<file path="config.mk">
export PLATFORM = asap7
export DESIGN_NAME = knns_result_reader
export DESIGN_NICKNAME = d
export VERILOG_FILES = /design/src/rtl/knns_pkg.sv /design/src/rtl/knns_last_detect.sv /design/src/rtl/knns_result_reader.sv
export SDC_FILE = /design/constraint.sdc
export NUM_CORES = 2
export LEC_CHECK = 0
export BUFFER_PORTS_ARGS = -buffer_cell BUFx2_ASAP7_75t_R
export CAP_MARGIN = 20
export CORE_ASPECT_RATIO = 0.6
export CORE_MARGIN = 2
export CORE_UTILIZATION = 45
export CORNER = WC
export CTS_CLUSTER_DIAMETER = 40
export DETAILED_ROUTE_END_ITERATION = 8
export PLACE_DENSITY = 0.66
export SLEW_MARGIN = 20
export SYNTH_ARGS = -nofsm -noshare
export SYNTH_HDL_FRONTEND = slang
export SYNTH_SLANG_ARGS = --single-unit
</file>
<file path="constraint.sdc">
# times in ps, capacitances in fF
create_clock -name clk -period 1144 [get_ports clk]
set_input_delay 228.8 -clock clk [delete_from_list [all_inputs] [get_ports clk]]
set_output_delay 228.8 -clock clk [all_outputs]
set_load 2 [all_outputs]
</file>
<file path="src/rtl/knns_pkg.sv">
// Shared types and defaults for the kNN result reader.
package knns_pkg;

  localparam int unsigned K_DEF = 20;
  localparam int unsigned W_DEF = 32;

  localparam logic [W_DEF-1:0] EMPTY_SENTINEL = '1;

  typedef enum logic [1:0] {
    IDLE,
    SEEK,
    SEND,
    FIN
  } state_e;

endpackage

</file>
<file path="src/rtl/knns_last_detect.sv">
// Flags that no mask bit above the current index is set, i.e. the current beat is the final one.
module knns_last_detect #(
  parameter int unsigned K  = 20,
  parameter int unsigned IW = 5
) (
  input  logic [K-1:0]  mask,
  input  logic [IW-1:0] idx,
  output logic          last
);

  always_comb begin
    last = 1'b1;
    for (int unsigned i = 0; i < K; i++) begin
      if ((i > 32'(idx)) && mask[i]) last = 1'b0;
    end
  end

endmodule

</file>
<file path="src/rtl/knns_result_reader.sv">
// Captures the packed kNN result vector on start and streams its entries out over valid/ready,
// lowest index first, optionally skipping all-ones (unfilled) slots.
module knns_result_reader
  import knns_pkg::*;
#(
  parameter  int unsigned K          = K_DEF,
  parameter  int unsigned W          = W_DEF,
  parameter  int unsigned SKIP_EMPTY = 1,
  localparam int unsigned IW         = (K > 1) ? $clog2(K) : 1
) (
  input  logic            clk,
  input  logic            rst,
  input  logic            start,
  input  logic [K*W-1:0]  min_val_in,
  output logic            busy,
  output logic            out_valid,
  input  logic            out_ready,
  output logic [W-1:0]    out_data,
  output logic [IW-1:0]   out_idx,
  output logic            out_last,
  output logic            done
);

  localparam logic [W-1:0] SENTINEL = {W{EMPTY_SENTINEL[0]}};

  state_e          state_q, state_d;
  logic [K*W-1:0]  shadow_q, shadow_d;
  logic [K-1:0]    mask_q, mask_d;
  logic [IW-1:0]   idx_q, idx_d;
  logic            busy_q, busy_d;
  logic            out_valid_q, out_valid_d;
  logic [W-1:0]    out_data_q, out_data_d;
  logic [IW-1:0]   out_idx_q, out_idx_d;
  logic            out_last_q, out_last_d;
  logic            done_q, done_d;
  logic            last_above;

  knns_last_detect #(
    .K  (K),
    .IW (IW)
  ) u_last_detect (
    .mask (mask_q),
    .idx  (idx_q),
    .last (last_above)
  );

  always_comb begin
    state_d     = state_q;
    shadow_d    = shadow_q;
    mask_d      = mask_q;
    idx_d       = idx_q;
    busy_d      = busy_q;
    out_valid_d = out_valid_q;
    out_data_d  = out_data_q;
    out_idx_d   = out_idx_q;
    out_last_d  = out_last_q;
    done_d      = 1'b0;

    unique case (state_q)
      IDLE: begin
        if (start) begin
          shadow_d = min_val_in;
          for (int unsigned i = 0; i < K; i++) begin
            mask_d[i] = !((SKIP_EMPTY != 0) && (min_val_in[i*W +: W] == SENTINEL));
          end
          idx_d   = '0;
          busy_d  = 1'b1;
          state_d = SEEK;
        end
      end
      SEEK: begin
        // Beat outputs are loaded here so they are registered on entry to SEND.
        if (mask_q[idx_q]) begin
          out_valid_d = 1'b1;
          out_data_d  = shadow_q[idx_q*W +: W];
          out_idx_d   = idx_q;
          out_last_d  = last_above;
          state_d     = SEND;
        end else if (idx_q == IW'(K - 1)) begin
          done_d  = 1'b1;
          state_d = FIN;
        end else begin
          idx_d = idx_q + IW'(1);
        end
      end
      SEND: begin
        if (out_ready) begin
          out_valid_d = 1'b0;
          out_last_d  = 1'b0;
          if (out_last_q) begin
            done_d  = 1'b1;
            state_d = FIN;
          end else begin
            idx_d   = idx_q + IW'(1);
            state_d = SEEK;
          end
        end
      end
      FIN: begin
        busy_d  = 1'b0;
        state_d = IDLE;
      end
      default: state_d = IDLE;
    endcase
  end

  always_ff @(posedge clk or negedge rst) begin
    if (!rst) begin
      state_q     <= IDLE;
      shadow_q    <= '0;
      mask_q      <= '0;
      idx_q       <= '0;
      busy_q      <= 1'b0;
      out_valid_q <= 1'b0;
      out_data_q  <= '0;
      out_idx_q   <= '0;
      out_last_q  <= 1'b0;
      done_q      <= 1'b0;
    end else begin
      state_q     <= state_d;
      shadow_q    <= shadow_d;
      mask_q      <= mask_d;
      idx_q       <= idx_d;
      busy_q      <= busy_d;
      out_valid_q <= out_valid_d;
      out_data_q  <= out_data_d;
      out_idx_q   <= out_idx_d;
      out_last_q  <= out_last_d;
      done_q      <= done_d;
    end
  end

  assign busy      = busy_q;
  assign out_valid = out_valid_q;
  assign out_data  = out_data_q;
  assign out_idx   = out_idx_q;
  assign out_last  = out_last_q;
  assign done      = done_q;

endmodule

</file>
; ---- Word level (Yosys, flattened, before mapping)
; Cells that the tools add are included.
; Widths: inputs -> output; s select.
[word_totals]
register_bits = 708
in_bits = 644
output_inout_bits = 41
elab_cells = 157
[classes]
n_addsub = 1
n_lt_le_gt_ge = 20
eq_ne = 31
shift = 1
n_mux = 45
n_reduce_logical = 49
[op_table]
columns = op, count
row1 = $eq 32x32->1 const B, 20
row2 = $shiftx 640x11->32, 1
row3 = $gt 4x5->1 const A, 8
row4 = $mux 1, 28
row5 = $mux 5, 5
row6 = $gt 3x5->1 const A, 4
row7 = $gt 5x5->1 const A, 4
row8 = $logic_not 1->1, 20
row9 = $logic_and 1x1->1, 19
row10 = $pmux 5 s3, 1
row11 = $ne 2x2->1 const B, 6
row12 = $gt 2x5->1 const A, 2
row13 = $mux 2, 5
row14 = $pmux 1 s2, 4
row15 = $pmux 2 s4, 1
row16 = $lt 5x6->1 const B, 1
row17 = $reduce_and 2->1, 3
row18 = $reduce_and 3->1, 2
row19 = $reduce_and 6->1, 1
row20 = $add 5x1->5 const B, 1
row21 = $bmux 1 s5, 1
row22 = $eq 5x5->1 const B, 1
row23 = $gt 1x5->1 const A, 1
row24 = $eq 2x2->1 const B, 2
row25 = other kinds (5), 6

; ---- Depth between registers and ports, before layout
[logic_depth]
depth_word = 23
ltp_mapped = 11
depth_no_buf = 7

; ---- Cells and area by module
; Synthesis repeated with hierarchy kept, for this count alone.
[unflattened]
cells_unflattened = 4005
area_unflattened_um2 = 555.250
[modules_own_cells]
columns = mod, n_inst, cells_per_inst, area_per_inst_um2
row1 = knns_result_reader, 1, 3963, 551.007
row2 = knns_last_detect, 1, 42, 4.243

; ---- Worst setup path before layout
; OpenSTA, ideal clock, no wires.
[synth_path]
kind = input port to flip-flop
startpoint = in start
endpoint = reg mask_q[0]
setup_time_ps = 14.2
arrival_time_ps = 485.0
slack_ps = 644.8
path_stages = 6
cell_sequence = AND3x1 > BUFx2 > BUFx2 > BUFx2 > AND5x1 > AOI21x1
[synth_via]
elab_chain_cells = 1
[synth_lines]
columns = item, line
row1 = from (decl), knns_result_reader.sv:13  ; input logic start,
row2 = $reduce_and 2->1 (no line), --
row3 = to (signal assigned), knns_result_reader.sv:122  ; mask_q <= mask_d;
row4 = to (decl), knns_result_reader.sv:28  ; logic [K-1:0] mask_q, mask_d;
; Every way passes these cells.
; A chain may end at the register's enable or synchronous reset.

; ---- Worst setup path after layout
[layout_path]
startpoint = reg idx_q[1]
endpoint = reg out_data_q[19], in the netlist out_data[19]
[layout_via]
elab_chain_cells = 3
elab_cells_between_ends = 4
cone_classes = shift: 1 / mux: 2 / reduce/logical: 1
[layout_lines]
columns = item, line
row1 = from (decl), knns_result_reader.sv:29  ; logic [IW-1:0] idx_q, idx_d;
row2 = from (signal assigned), knns_result_reader.sv:123  ; idx_q <= idx_d;
row3 = branches (longest 3 deep; another with $shiftx 640x11->32), --
row4 = to (signal assigned), knns_result_reader.sv:126  ; out_data_q <= out_data_d;
row5 = to (decl), knns_result_reader.sv:32  ; logic [W-1:0] out_data_q, out_data_d;
; Several ways; the timed one is not identified. The select of a mux whose other input is x is not followed.

==> results.json <==
{
  "outcome": "completed",
  "max-clock-path-buffers": 3,
  "seq_area_frac_synth_pct": 48.8,
  "place_inst": 5341,
  "r2r_slack_ps": 382,
  "cp_num_buf_inv": 4,
  "gr-total-overflow": 0,
  "tightest_slew_ps": 263,
  "route.m3.wl_um": 7900,
  "syn_area_per_cell_sq_um": 0.140,
  "nNetsFinal": 5796,
  "cpPeakStageDelay_ps": 126,
  "power_leakage_nw": 6150,
  "p_switching_w": 0.00112,
  "cts_max_level": 2,
  "syn2layout_area_growth_pct": 17.7,
  "worstHoldStart": "mask_q[0]",
  "antenna_left": 0,
  "first_global_vias": 37700,
  "drtIter0Drc": 1582,
  "ir_drop_v": 0.00178,
  "cp_top_family": "buffers and inverters",
  "period_share_pct": 66.6,
  "drt_pass1_iterations": 4,
  "worst-setup-path-type": "reg2reg",
  "clk_latency_ps": 124,
  "slew_viol_final": 0,
  "combPwrFrac_pct": 46.8,
  "rsz0062_at_grt": "false",
  "crit_chain": "BUFx5, BUFx5, BUFx3, BUFx12f, NAND2x1, OA211x2, OR3x1, AND3x1, OA21x2, AO21x1, OA21x2",
  "io_buffers": 684,
  "clkTransAtPathRegs_ps": 23,
  "cts_setup_buffers": 0,
  "synth_top_area_cell": "DFFASRHQNx1",
  "hold_viol_final": 0,
  "ios": 685,
  "wire_per_inst_um": 3.38,
  "reg2reg_from": "idx_q[1]",
  "finalSetupViolations": 0,
  "internal_power_w": 0.00202,
  "timing.setup.tns_ps": 0,
  "final_area_sq_um": 648,
  "die_x_um": 49.1,
  "swShare_pct": 35.6,
  "syn_area_sq_um": 550,
  "antennaDiodeCount": 0,
  "wl_m2_um": 6490,
  "yosysTopAreaCellShare_pct": 48.8,
  "ctsResizeCount": 0,
  "crit_fanout": 73,
  "m4_length_um": 2870,
  "via_count": 44300,
  "crit_arrival_ps": 868,
  "synthFlopType": "DFFASRHQNx1",
  "finClkSkew_ps": 16.3,
  "initial_core_util_pct": 45.7,
  "pwr-share-clk_pct": 16.6,
  "required_ps": 1250,
  "cts_tree": "built",
  "fp-row-count": 99,
  "timing.final.ws_setup_ps": 382,
  "pre_cts_ws_ps": 345,
  "cts_buffers": 39,
  "seqCellArea_sq_um": 268,
  "period_needed_ps": 762,
  "gp_congestion": 0.604,
  "synth_cell_types": 33,
  "max_freq_mhz": 1310,
  "seqPwrFrac_pct": 36.6,
  "clock_sinks": 708,
  "hold-worst-slack_ps": 86.3,
  "synth_seq_cells": 708,
  "fill_cells": 6523,
  "multi_input_area_sq_um": 243,
  "die_area_sq_um": 1530,
  "power_density_nw_per_um2": 4870,
  "slew_headroom_pct": 17.7,
  "via_per_inst": 8.16,
  "synth.area.top_cells": "DFFASRHQNx1 (49%), AO21x1 (11%), OA211x2 (6.3%)",
  "cts-root-buf": "BUFx16f",
  "cap_violations": 0,
  "critPathSlowestCell": "BUFx5",
  "ctsHoldBuffers": 0,
  "start_kind": "flip-flop",
  "hold_path.class": "reg2reg",
  "hpwlAfterDp_um": 14200,
  "startpoint": "idx_q[1]",
  "fp.dieH_um": 31.1,
  "drc": 0,
  "wl_um": 18400,
  "place_area_sq_um": 621,
  "critPathCaptureType": "flip-flop",
  "final_cells": 5430,
  "grt_start_max_net_pins": 115,
  "drive_gt1_share_pct": 30.1,
  "grt_pass1_wl_um": 25400,
  "netlist_instances": 3940,
  "core_sq_um": 1210,
  "synthArstFlopShare_pct": 100,
  "yosys_warnings": 1,
  "grt_use_total_pct": 13.7
}
[synth_stat cells, types with 2 or more instances]
cell type,number
AO21x1,719
DFFASRHQNx1,708
NOR2x1,355
INVx1,342
NAND2x1,338
OA211x2,299
AND2x2,298
BUFx2,258
OR3x1,134
AND5x1,102
AND4x1,82
OA21x2,78
AND3x1,69
OR2x2,36
OAI21x1,35
AOI21x1,22
BUFx4f,20
BUFx3,18
AO32x1,7
AO22x1,3
BUFx12f,3
BUFx6f,2
OA22x2,2
[routing by layer]
metal / up-vias / track usage (%)
M7: - / 0
M4: 661 / 6.25
M2: 24600 / 32.7
M6: 2 / 0
M5: 8 / 4.65
M1: 15100 / -
M3: 3960 / 24.5
[final cells by class]
cell class	count	area share (%)
Clock buffer	61	3.11
Clock inverter	10	0.243
Inverter	343	2.34
Multi-Input combinational cell	2587	37.5
Sequential cell	708	41.4
Tap cell	248	1.12
Tie cell	708	4.78
Timing Repair Buffer	765	9.46
[per-stage QoR]
step	utilization, %	power [W]
5_1_grt	53.8	0.00325
3_5_place_dp	51.5	0.00260
4_1_cts	53.3	0.00311
6_report	53.8	0.00315
3_3_place_gp	51.5	0.00259
2_1_floorplan	-	0.00235
[sequential cells by signal, summed over array words and instances (netlist names), 2 cells and up]
signal / flops
out_idx: 5
out_data: 32
shadow_q: 640
idx_q: 5
state_q: 2
mask_q: 20
[power by group through the flow]
stage               clock, W  sequential [W]  combinational (W)
CTS                 0.000522         0.00115            0.00144
floorplan                  0         0.00113            0.00123
global route        0.000539         0.00117            0.00154
detailed placement         0         0.00116            0.00143
finish              0.000522         0.00115            0.00148
global placement           0         0.00116            0.00143
[path summary, 6_finish.rpt]
| path | cells after the start | end |
|---|---|---|
| max in group asynchronous | 4 | shadow_q[173] |
| setup reg to reg | 11 | out_data[19] |
| min in group asynchronous | 1 | shadow_q[571] |
| setup / recovery | 11 | out_data[19] |
| hold / removal | 1 | mask_q[0] |
| hold reg to reg | 1 | mask_q[0] |
[cells in the final DEF, fill, tap and decap left out, types with 10 or more instances in the layout]
| cell type | netlist | final |
|---|---|---|
| AO21x1 | 719 | 719 |
| BUFx2 | 258 | 715 |
| DFFASRHQNx1 | 708 | 708 |
| TIEHIx1 | 1 | 708 |
| NOR2x1 | 355 | 355 |
| INVx1 | 342 | 339 |
| NAND2x1 | 338 | 338 |
| OA211x2 | 299 | 299 |
| AND2x2 | 298 | 298 |
| OR3x1 | 134 | 134 |
| AND5x1 | 102 | 102 |
| AND4x1 | 82 | 82 |
| OA21x2 | 78 | 78 |
| AND3x1 | 69 | 68 |
| BUFx24 | 0 | 38 |
| OR2x2 | 36 | 36 |
| OAI21x1 | 35 | 35 |
| AOI21x1 | 22 | 22 |
| BUFx5 | 0 | 17 |
| BUFx16f | 0 | 13 |
| BUFx3 | 18 | 13 |
| BUFx10 | 0 | 10 |
| BUFx6f | 2 | 10 |
[kinds of logic (layout without fill, tap and decap cells)]
family / after synthesis / count (layout) / share of synthesized area, %
xor+xnor: 1 / 1 / 0.0291
buf+inv: 644 / 1179 / 7.05
simple gates: 1415 / 1415 / 23.3
flops: 708 / 708 / 48.8
other cells: 1 / 708 / 0.00795
fa+ha+maj: 1 / 1 / 0.0238
compound gates: 1170 / 1170 / 20.8
Note: power is estimated with default switching activity, not from simulation.
